### config.mk
export PLATFORM = ihp-sg13g2
export DESIGN_NAME = serial_add_sub
export DESIGN_NICKNAME = d
export VERILOG_FILES = /design/src/rtl/serial_add_sub.sv
export SDC_FILE = /design/constraint.sdc
export NUM_CORES = 1
export LEC_CHECK = 0
export BUFFER_PORTS_ARGS = -buffer_cell sg13g2_buf_2
export CAP_MARGIN = 0
export CORE_AREA = 25 25 133 136
export CTS_BUF_LIST = sg13g2_buf_16
export CTS_CLUSTER_SIZE = 6
export DETAILED_ROUTE_END_ITERATION = 10
export DIE_AREA = 0 0 158 161
export PLACE_DENSITY = 0.8
export SKIP_LAST_GASP = 1
export SLEW_MARGIN = 0
export SYNTH_ARGS = -nofsm -noshare
export SYNTH_HDL_FRONTEND = slang
export SYNTH_SLANG_ARGS = --single-unit
### constraint.sdc
create_clock -name clk -period 1.3 [get_ports clk]
set_input_delay 0.13 -clock clk [delete_from_list [all_inputs] [get_ports clk]]
set_output_delay 0.13 -clock clk [all_outputs]
set_load 0.1 [all_outputs]
### src/rtl/serial_add_sub.sv
// Digit-serial adder/subtractor: DIGIT bits per cycle, LSB digit first.
// Define SERIAL_ADD_SUB_SATURATE_EN to clamp the sum on signed overflow.
module serial_add_sub #(
    parameter int WIDTH = 16,
    parameter int DIGIT = 4
) (
    input  logic             clk,
    input  logic             rst,
    input  logic             start,
    input  logic             sub,
    input  logic [WIDTH-1:0] a,
    input  logic [WIDTH-1:0] b,
    input  logic             c_in,
    output logic             busy,
    output logic             done,
    output logic [WIDTH-1:0] sum,
    output logic             c_out,
    output logic             ovf
);

    localparam int N  = WIDTH / DIGIT;
    localparam int CW = (N > 1) ? $clog2(N) : 1;

    localparam logic [0:0] IDLE = 1'b0;
    localparam logic [0:0] RUN  = 1'b1;

    generate
        if (WIDTH % DIGIT != 0) begin : g_bad_digit
            $error("serial_add_sub: WIDTH must be a multiple of DIGIT");
        end
    endgenerate

    logic [0:0]       state;
    logic [WIDTH-1:0] a_sh;
    logic [WIDTH-1:0] b_sh;
    logic [WIDTH-1:0] r_sh;
    logic [WIDTH-1:0] r_next;
    logic [WIDTH-1:0] result;
    logic             carry;
    logic [CW-1:0]    cnt;
    logic [DIGIT-1:0] dsum;
    logic             c_next;
    logic             c_msb;
    logic             ovf_next;
    logic             last;

    assign busy = (state == RUN);
    assign last = (cnt == CW'(N - 1));

    // c_msb ends up as the carry into the top bit of the digit,
    // which on the last digit is the carry into bit WIDTH-1.
    always_comb begin : digit_ripple
        logic c;
        c     = carry;
        c_msb = carry;
        dsum  = '0;
        for (int i = 0; i < DIGIT; i++) begin
            dsum[i] = a_sh[i] ^ b_sh[i] ^ c;
            c_msb   = c;
            c       = (a_sh[i] & b_sh[i]) | (c & (a_sh[i] ^ b_sh[i]));
        end
        c_next = c;
        r_next = r_sh >> DIGIT;
        r_next[WIDTH-1 -: DIGIT] = dsum;
        ovf_next = c_msb ^ c_next;
    end

    always_comb begin
        result = r_next;
`ifdef SERIAL_ADD_SUB_SATURATE_EN
        if (ovf_next) begin
            result = c_next ? {1'b1, {(WIDTH-1){1'b0}}}
                            : {1'b0, {(WIDTH-1){1'b1}}};
        end
`endif
    end

    always_ff @(posedge clk) begin
        if (rst) begin
            state <= IDLE;
            a_sh  <= '0;
            b_sh  <= '0;
            r_sh  <= '0;
            carry <= 1'b0;
            cnt   <= '0;
            done  <= 1'b0;
            sum   <= '0;
            c_out <= 1'b0;
            ovf   <= 1'b0;
        end else begin
            done <= 1'b0;
            unique case (state)
                IDLE: begin
                    if (start) begin
                        a_sh  <= a;
                        b_sh  <= b ^ {WIDTH{sub}};
                        carry <= c_in ^ sub;
                        cnt   <= '0;
                        state <= RUN;
                    end
                end
                RUN: begin
                    a_sh  <= a_sh >> DIGIT;
                    b_sh  <= b_sh >> DIGIT;
                    r_sh  <= r_next;
                    carry <= c_next;
                    cnt   <= cnt + 1'b1;
                    if (last) begin
                        state <= IDLE;
                        done  <= 1'b1;
                        sum   <= result;
                        c_out <= c_next;
                        ovf   <= ovf_next;
                    end
                end
                default: state <= IDLE;
            endcase
        end
    end

endmodule

# == Yosys cells after proc, flatten, opt, wreduce, memory -nomap -nowiden ==
# Index checks and enable logic that the tools add are counted.
# totals
mem_bits_rw,0
reg_bits,71
latchBits,0
romBits,0
in_bits,37
output_inout_bits,20
elab_cells,51
memories,0
# classes
bitwise,24
shifts,0
div_mod_pow,0
reduce_logical,2
n_mul,0
magnitude_cmp,0
n_eq_ne,2
addsub,1
n_mux,12
# ops
cell,count
$pmux 16 s2,2
$mux 16,2
$xor 16x16->16,1
$xor 1x1->1,10
$and 1x1->1,8
$mux 1,4
$or 1x1->1,4
$pmux 1 s2,2
$pmux 2 s2,1
$add 2x1->2 const B,1
$eq 2x2->1 const B,1
$mux 2,1
$ne 2x2->1 const B,1
$reduce_and 2->1,1
$reduce_or 2->1,1
$not 1->1,1

# == Longest topological paths before layout ==
# Gate-level depths: netlist of run 1.
# depth
depth_word,10
depth_mapped,7
ltp_nobuf,6

# == Worst setup path before layout of run 1 ==
# Ideal clock, no wire load.
# synth_timing
path_kind,register to register
from,"reg state, in the netlist busy"
to,reg sum[14]
setup_time_ns,0.120
period_less_slack_ns,1.237
required_ns,1.180
setup_slack_ns,0.063
arrival_ns,1.117
stages_incl_launch_ff,8
path_buffers,2
path_cell_list,dfrbpq_1 -> buf_8 -> nand3_1 -> or2_1 -> inv_4 -> buf_8 -> nand3_1 -> nand2_1
# synth_via
elab_chain_len,1
# synth_lines
item,line_no,rtl
start: declaration,33,logic [0:0] state;
start signal: assignment,80,state <= IDLE;
start signal: assignment,99,state <= RUN;
start signal: assignment,109,state <= IDLE;
$reduce_and 2->1 (no line),-,
end signal: assignment,111,sum <= result;
end: declaration,16,"output logic [WIDTH-1:0] sum,"
# No other way between the ends.
# A chain may end at the register's enable or synchronous reset.

# == Final worst setup path of run 1 ==
# layout_timing
from,"reg state, in the netlist busy"
to,out busy
# layout_rtl
item,line_no,rtl
end: declaration,14,"output logic busy,"
# No word-level cell between the ends.

==> flow_summary.ini, run 1 <==
[timing]
slew_headroom_pct = 87.0
report.final.slew_viol_count = 0
worst_pin_slew_ns = 0.326
fin_tns_setup_ns = 0
fanout_violations = 1
finClkSkew_ns = 0.00699
finalCritPeriodShare_pct = 89.3
rsz0062_at_grt = false
setup_viol = 0
hold_violations = 0
fmax_mhz = 862
layout_min_cycle_time_ns = 1.16

[cts]
worstSkewPairLatency_ns = 0.21
cts_tree = done
cts_resized = 0
cts_sinks = 67
ctsHoldBuffers = 0
cts_setup_buffers = 0
clk_path_buf_depth = 2
clk_pin_slew_ns = 0.02
numCtsBuffers = 17
clock-root-buffer = buf_16
htreeDepth = 4

[global_route]
grt_pass1_wl_mm = 18.7
antenna_found_initial = 0
grt_pass1_vias = 2960
grt-ovfl-total = 0
grt_max_degree = 17
grt.total_usage_pct = 6.55

[layout]
num_antenna_cells = 0
postLayoutCellArea_sq_mm = 0.00803
fin_util_pct = 70.5
drive_gt1_share_pct = 16.3
area_growth_pct = 29.3
final_nets = 565
fin_cells = 539
fillers = 529

[setup_path]
critPathMaxStageDelay_ns = 0.26
end_kind = primary output
critPathMaxFanout = 7
start_kind = register
path_class = register to primary output
cp.arrival_ns = 1.03
required_ns = 1.17
crit_top_cell = buf_1
crit_chain = buf_1 > buf_1 > buf_2
crit_slowest_cell = buf_2

[worst_hold_path]
hp-class = input pin to register

[status]
violations = max-fanout violations
status = complete, but fails checks

[logic_synthesis]
yosys-top-cells-area = dfrbpq_1, nand2_1, a21oi_1
yosys_warnings = 1
synth.most_common_cell = nand2_1
syn_inst = 377
synth_area_sq_mm = 0.00621
yosysUniqueCellTypes = 32
synth_top_area_share_pct = 52.9
yosys.area.top_type = dfrbpq_1
ys.flop_type = dfrbpq_1
synth_common_cells = nand2_1, dfrbpq_1, a21oi_1, nor2_1, xnor2_1
synth.yosys.seq_area_share_pct = 52.9
synth-seq-cells = 67
avgSynthCellArea_sq_um = 16.5

[die]
dieWidth_um = 158
nWellTaps = 0
rows = 28
die_area_sq_mm = 0.0254
initial_core_util_pct = 54.6
ios = 57
coreArea_sq_mm = 0.0114
die_h_um = 161

[power]
leakagePower_nw = 262
irDropWorstVdd_v = 0.00720
power_frac_clock_pct = 44.7
finalPower_mw = 5.98
p_per_area_mw_per_mm2 = 746
switchingPower_mw = 1.02
p_comb_share_pct = 6.1
seqPwrFrac_pct = 49.2
p_sw_share_pct = 17.1
p_int_mw = 4.96

[drt]
ant_nets = 0
wirelength_mm = 11.8
wl_metal2_mm = 6.70
drc = 0
wl_metal3_mm = 4.81
dr.pass1.iters = 4
metal4_wirelength_um = 316
num_vias = 2863
drt-initial-drc-count = 154
routed_via_density = 5.31
wl_per_cell_um = 21.9

[place]
post-place-cells = 509
gp_congestion = 0.498
placed_area_sq_mm = 0.00718
dp_hpwl_mm = 9.01
io_buffers = 56

[flow_run]
max_cap_violations = 0
## worst max-delay path, delay by kind of cell (launching register included)
family / cells / cell delay (ns)
buf+inv: 3 / 0.57
flops: 1 / 0.25
## cell usage in the layout, fill, tap and decap left out
master and n:
or2_1 2, mux2_1 10, inv_4 1, nor4_2 2
nand2_1 81, inv_2 1, nor2b_1 4, buf_2 60
or3_1 1, a21oi_1 54, buf_16 17, buf_1 31
mux2_2 1, a21oi_2 4, a22oi_1 14, and2_1 3
a21o_1 2, nand2b_1 6, nor2_1 28, a21o_2 1
xor2_1 1, nand3_1 7, dfrbpq_1 67, o21ai_1 12
nand3b_1 1, nor3_1 7, inv_1 29, xnor2_1 22
nand4_1 2, nor2_2 1, tiehi 67
## sequential cells by signal, summed over array words and instances (netlist names)
register,flops
a_sh,16
b_sh,16
sum,16
r_sh,12
cnt,2
busy,1
c_out,1
carry,1
done,1
ovf,1
## final cells by class
type	instances	area [sq um]	share of cell area (%)
Sequential cell	67	3280	40.9
Tie cell	67	486	6.06
Timing Repair Buffer	91	769	9.59
Multi-Input combinational cell	266	2540	31.7
Clock inverter	13	70.8	0.882
Clock buffer	17	771	9.61
Inverter	18	105	1.31
## metal layers
| layer | track usage [%] | share of wire [%] | vias up |
|---|---|---|---|
| Metal5 | 0 | 0 | - |
| Metal4 | 0.176 | 2.7 | 0 |
| Metal3 | 9.88 | 41 | 59 |
| Metal2 | 16.8 | 57 | 1255 |
| Metal1 | - | - | 1549 |
## power by group through the flow
stage | Combinational, mW | Clock (mW) | Sequential (mW)
global placement | 0.341 | 0 | 2.96
finish | 0.364 | 2.67 | 2.95
detailed placement | 0.354 | 0 | 2.96
CTS | 0.358 | 2.69 | 2.95
floorplan | 0.255 | 0 | 2.96
global route | 0.409 | 2.79 | 2.95
## cell families after synthesis
group | count (synthesis) | share of synthesized area [%]
buffers and inverters | 43 | 6.11
AOI/OAI and AO/OA | 87 | 13.7
xor gates and xnor gates | 23 | 5.38
muxes | 11 | 3.24
and+or+nand+nor | 145 | 18.6
other | 1 | 0.117
DFF | 67 | 52.9
## path summary, 6_finish.rpt
path / start / to / slack (ns) / cells past startpoint
setup reg to reg: busy / busy / 0.21 / 4
hold reg to reg: a_sh[9] / a_sh[5] / 0.29 / 2
hold / removal: rst / r_sh[15] / 0.1 / 2
setup / recovery: busy / busy / 0.14 / 3
## stage by stage
stage	hold slack, ns	worst slack (ns)
floorplan	0.236	0.0628
global placement	0.282	0.259
detailed placement	0.289	0.242
CTS	0.0874	0.137
global route	0.101	0.0799
finish	0.0981	0.139
Note: power is estimated with default switching activity, not from simulation.
==> inputs of run 2 (changes only) <==
--- a/config.mk
+++ b/config.mk
@@ -7,12 +7,14 @@
 export LEC_CHECK = 0
 export BUFFER_PORTS_ARGS = -buffer_cell sg13g2_buf_2
 export CAP_MARGIN = 0
-export CORE_AREA = 25 25 133 136
+export CELL_PAD_IN_SITES_DETAIL_PLACEMENT = 1
+export CELL_PAD_IN_SITES_GLOBAL_PLACEMENT = 1
+export CORE_AREA = 25 25 144 147
 export CTS_BUF_LIST = sg13g2_buf_16
 export CTS_CLUSTER_SIZE = 6
 export DETAILED_ROUTE_END_ITERATION = 10
-export DIE_AREA = 0 0 158 161
-export PLACE_DENSITY = 0.8
+export DIE_AREA = 0 0 169 172
+export PLACE_DENSITY = 0.82
 export SKIP_LAST_GASP = 1
 export SLEW_MARGIN = 0
 export SYNTH_ARGS = -nofsm -noshare
==> run 2 against run 1 <==
Effect of this change:
- the run still ends with max-fanout violations unresolved
- critical path depth unchanged
- sequential power about the same
- first-iteration DRC count up 1.9%
- critical endpoint unchanged
- critical path type unchanged
- non-clock buffer count up 1
- cell area up 0.18%
- clock power about the same
- combinational power up 3%
- routed wire length up 13%
- count of clock-buffer cells in the layout unchanged
==> flow_summary.ini, run 2 (synthesis gave the netlist of run 1 again) <==
[timing]
setup_viol = 0
layout_min_cycle_time_ns = 1.12
slew_headroom_pct = 85.5
report.final.slew_viol_count = 0
finClkSkew_ns = 0.00554
rsz0062_at_grt = false
fmax_mhz = 895
worst_pin_slew_ns = 0.363
setup_ws_ns = 0.183
fanout_violations = 1
hold_violations = 0
finalCritPeriodShare_pct = 86.0
fin_tns_setup_ns = 0

[cts]
cts_resized = 0
clk_path_buf_depth = 2
numCtsBuffers = 17
htreeDepth = 4
cts_sinks = 67
ctsHoldBuffers = 0
clk_pin_slew_ns = 0.02
worstSkewPairLatency_ns = 0.21
clock-root-buffer = buf_16
cts_tree = done
cts_setup_buffers = 0

[die]
initial_core_util_pct = 44.7
nWellTaps = 0
coreArea_sq_mm = 0.0139
dieWidth_um = 169
rows = 31
ios = 57
die_area_sq_mm = 0.0291
die_h_um = 172

[global_route]
grt_pass1_wl_mm = 21.3
grt_pass1_vias = 3149
grt-ovfl-total = 0
grt.total_usage_pct = 6.60
antenna_found_initial = 0
grt_max_degree = 17

[setup_path]
required_ns = 1.17
critPathMaxFanout = 8
cp.arrival_ns = 0.99
path_class = register to primary output
end_kind = primary output
start_kind = register

[drt]
wirelength_mm = 13.4
drt-initial-drc-count = 157
ant_nets = 0
num_vias = 2873
dr.pass1.iters = 4
routed_via_density = 5.32
drc = 0
wl_per_cell_um = 24.8

[power]
finalPower_mw = 6.00
irDropWorstVdd_v = 0.0159
p_per_area_mw_per_mm2 = 746
leakagePower_nw = 355

[layout]
most-common-layout-cells = nand2_1, dfrbpq_1, tiehi
largestRegisters = a_sh x16, b_sh x16, sum x16
drive_gt1_share_pct = 16.5
final_nets = 566
num_antenna_cells = 0
final_common_cell = nand2_1
fin_cells = 540
fin_util_pct = 57.9
area_growth_pct = 29.5

[place]
dp_hpwl_mm = 10.2
io_buffers = 56
post-place-cells = 510
gp_congestion = 0.488
pre_cts_slack_ns = 0.217

[flow_run]
max_cap_violations = 0

[status]
status = complete, but fails checks
violations = max-fanout violations

[worst_hold_path]
hp-class = input pin to register
## run 2: power breakdown
part	total, mW	switching (mW)	internal, mW
combinational	0.376	0.223	0.153
sequential	2.94	0.0447	2.90
clock	2.68	0.766	1.91
## run 2: worst max-delay path, stage by stage, from the launching register on
cell and delay (ns):
dfrbpq_1 0.18, buf_1 0.16, buf_1 0.18, buf_2 0.26
## run 2: per-layer routing
metal | track usage [%] | part of all wire (%) | vias to the layer above | wire length, um
Metal2 | 18.2 | 60 | 1289 | 8050
Metal4 | 0 | 0.84 | 2 | 112
Metal3 | 9.31 | 39 | 26 | 5220
Metal1 | - | - | 1556 | -
Metal5 | 0 | 0.045 | - | 6
## run 2: final timing paths
path | from | end | slack [ns] | cells past startpoint
hold / removal | a[13] | a_sh[13] | 0.1 | 3
setup / recovery | busy | busy | 0.18 | 3
setup reg to reg | busy | a_sh[8] | 0.20 | 6
hold reg to reg | c_out | c_out | 0.30 | 2
## run 2: stage by stage
stage               hold slack (ns)  cell area, sq um
floorplan                     0.236              6690
global placement              0.277              7200
detailed placement            0.287              7200
CTS                          0.0822              8040
global route                 0.0894              8040
finish                       0.0972              8040
## run 2: layout make-up
type / count / area [sq um]
clock buffer: 17 / 771
fill: 949 / 5850
tie: 67 / 486
clock inverter: 13 / 70.8
timing repair buffer: 92 / 784
sequential: 67 / 3280
multi-input combinational: 266 / 2540
inverter: 18 / 105
==> inputs of run 3 (changes only) <==
--- a/config.mk
+++ b/config.mk
@@ -9,12 +9,12 @@
 export CAP_MARGIN = 0
 export CELL_PAD_IN_SITES_DETAIL_PLACEMENT = 1
 export CELL_PAD_IN_SITES_GLOBAL_PLACEMENT = 1
-export CORE_AREA = 25 25 144 147
+export CORE_AREA = 25 25 193 113
 export CTS_BUF_LIST = sg13g2_buf_16
 export CTS_CLUSTER_SIZE = 6
 export DETAILED_ROUTE_END_ITERATION = 10
-export DIE_AREA = 0 0 169 172
-export PLACE_DENSITY = 0.82
+export DIE_AREA = 0 0 218 138
+export PLACE_DENSITY_LB_ADDON = 0.1
 export SKIP_LAST_GASP = 1
 export SLEW_MARGIN = 0
 export SYNTH_ARGS = -nofsm -noshare
==> run 3 against run 2 <==
Effect of this change:
- clock power barely moved
- die area rose by 3.5%
- sequential cell count did not move
- the flow still finishes with violations (max-fanout violations)
- critical path type unchanged
- global-route usage fell by 0.89 points
- worst setup slack got worse by 0.037 ns
- critical path depth did not move
- largest power group unchanged
- maximum frequency fell by 3.2%
- power fell by 0.30%
- first-iteration DRC count fell by 15%
==> flow_summary.ini, run 3 (synthesis gave the netlist of run 1 again) <==
[global_route]
grt_max_degree = 17
grt-ovfl-total = 0
grt_pass1_vias = 3054
grt.total_usage_pct = 5.71
grt_pass1_wl_mm = 19.6
antenna_found_initial = 0

[timing]
worst_pin_slew_ns = 0.251
fmax_mhz = 867
hold_violations = 0
setup_viol = 0
rsz0062_at_grt = false
finalCritPeriodShare_pct = 88.8
fin_tns_setup_ns = 0
report.final.slew_viol_count = 0
layout_min_cycle_time_ns = 1.15
fanout_violations = 1
slew_headroom_pct = 90.0
finClkSkew_ns = 0.00987

[setup_path]
crit_chain = buf_1 > buf_1 > buf_2
start_kind = register
critPathMaxStageDelay_ns = 0.26
cp.arrival_ns = 1.02
required_ns = 1.17
crit_top_cell = buf_1
critPathMaxFanout = 8
crit_slowest_cell = buf_2
path_class = register to primary output
end_kind = primary output

[die]
ios = 57
coreArea_sq_mm = 0.0139
initial_core_util_pct = 44.6
nWellTaps = 0
die_h_um = 138
rows = 22
dieWidth_um = 218
die_area_sq_mm = 0.0301

[layout]
final_nets = 563
most-common-layout-cells = nand2_1, dfrbpq_1, tiehi
num_antenna_cells = 0
multi_input_area_sq_mm = 0.00254
final_common_cell = nand2_1
area_growth_pct = 29.0
largestRegisters = a_sh x16, b_sh x16, sum x16
fin_cells = 537
drive_gt1_share_pct = 16.4
fillers = 946
seqCellArea_sq_mm = 0.00328

[power]
irDropWorstVdd_v = 0.00942
leakagePower_nw = 365
p_per_area_mw_per_mm2 = 746
finalPower_mw = 5.98

[cts]
clk_path_buf_depth = 2
clk_pin_slew_ns = 0.02
cts_sinks = 67
numCtsBuffers = 17
ctsHoldBuffers = 0
cts_resized = 0
clock-root-buffer = buf_16
cts_tree = done
worstSkewPairLatency_ns = 0.21
htreeDepth = 4
cts_setup_buffers = 0

[drt]
drt-initial-drc-count = 134
routed_via_density = 5.21
dr.pass1.iters = 4
wirelength_mm = 12.5
drc = 0
num_vias = 2798
wl_per_cell_um = 23.2
ant_nets = 0

[place]
gp_congestion = 0.501
dp_hpwl_mm = 9.72
post-place-cells = 507
io_buffers = 56

[flow_run]
max_cap_violations = 0

[status]
status = complete, but fails checks
violations = max-fanout violations

[worst_hold_path]
hp-class = input pin to register
-- run 3: cell types whose count changed in the layout (fill, tap and decap cells not counted), sizes merged --
cell,before,now
buf,109,106
-- run 3: worst paths after layout --
path	from	endpoint	slack (ns)	cells past startpoint
min reg2reg	b_sh[13]	b_sh[9]	0.30	2
max	busy	busy	0.15	3
max reg2reg	a_sh[0]	carry	0.19	5
min	rst	r_sh[15]	0.08	2
-- run 3: per-stage QoR --
| stage | hold slack, ns | setup WS (ns) | instance area, sq um | utilization (%) |
|---|---|---|---|---|
| detailed placement | 0.288 | 0.193 | 7170 | 51.5 |
| floorplan | 0.236 | 0.0628 | 6690 | - |
| finish | 0.0780 | 0.146 | 8010 | 57.5 |
| global route | 0.0514 | 0.0570 | 8010 | 57.5 |
| CTS | 0.0627 | 0.127 | 8010 | 57.5 |
| global placement | 0.283 | 0.241 | 7170 | 51.5 |
-- run 3: critical path, delay by kind of cell (launching register included) --
kind	cells	cell delay, ns
buffers and inverters	3	0.56
DFF	1	0.25
-- run 3: cell type report --
| type | count | area share, % |
|---|---|---|
| Inverter | 18 | 1.31 |
| Sequential cell | 67 | 41.0 |
| Multi-Input combinational cell | 266 | 31.7 |
| Tie cell | 67 | 6.07 |
| Clock inverter | 13 | 0.883 |
| Timing Repair Buffer | 89 | 9.42 |
| Clock buffer | 17 | 9.63 |
-- run 3: where the power goes --
part	switching [mW]	total, mW	internal, mW
clock	0.761	2.67	1.91
sequential	0.0444	2.94	2.90
combinational	0.214	0.364	0.150
-- run 3: routing by layer --
layer	track usage, %	wire length (um)
Metal5	0	0
Metal4	0	157
Metal2	14.7	7160
Metal3	8.76	5160
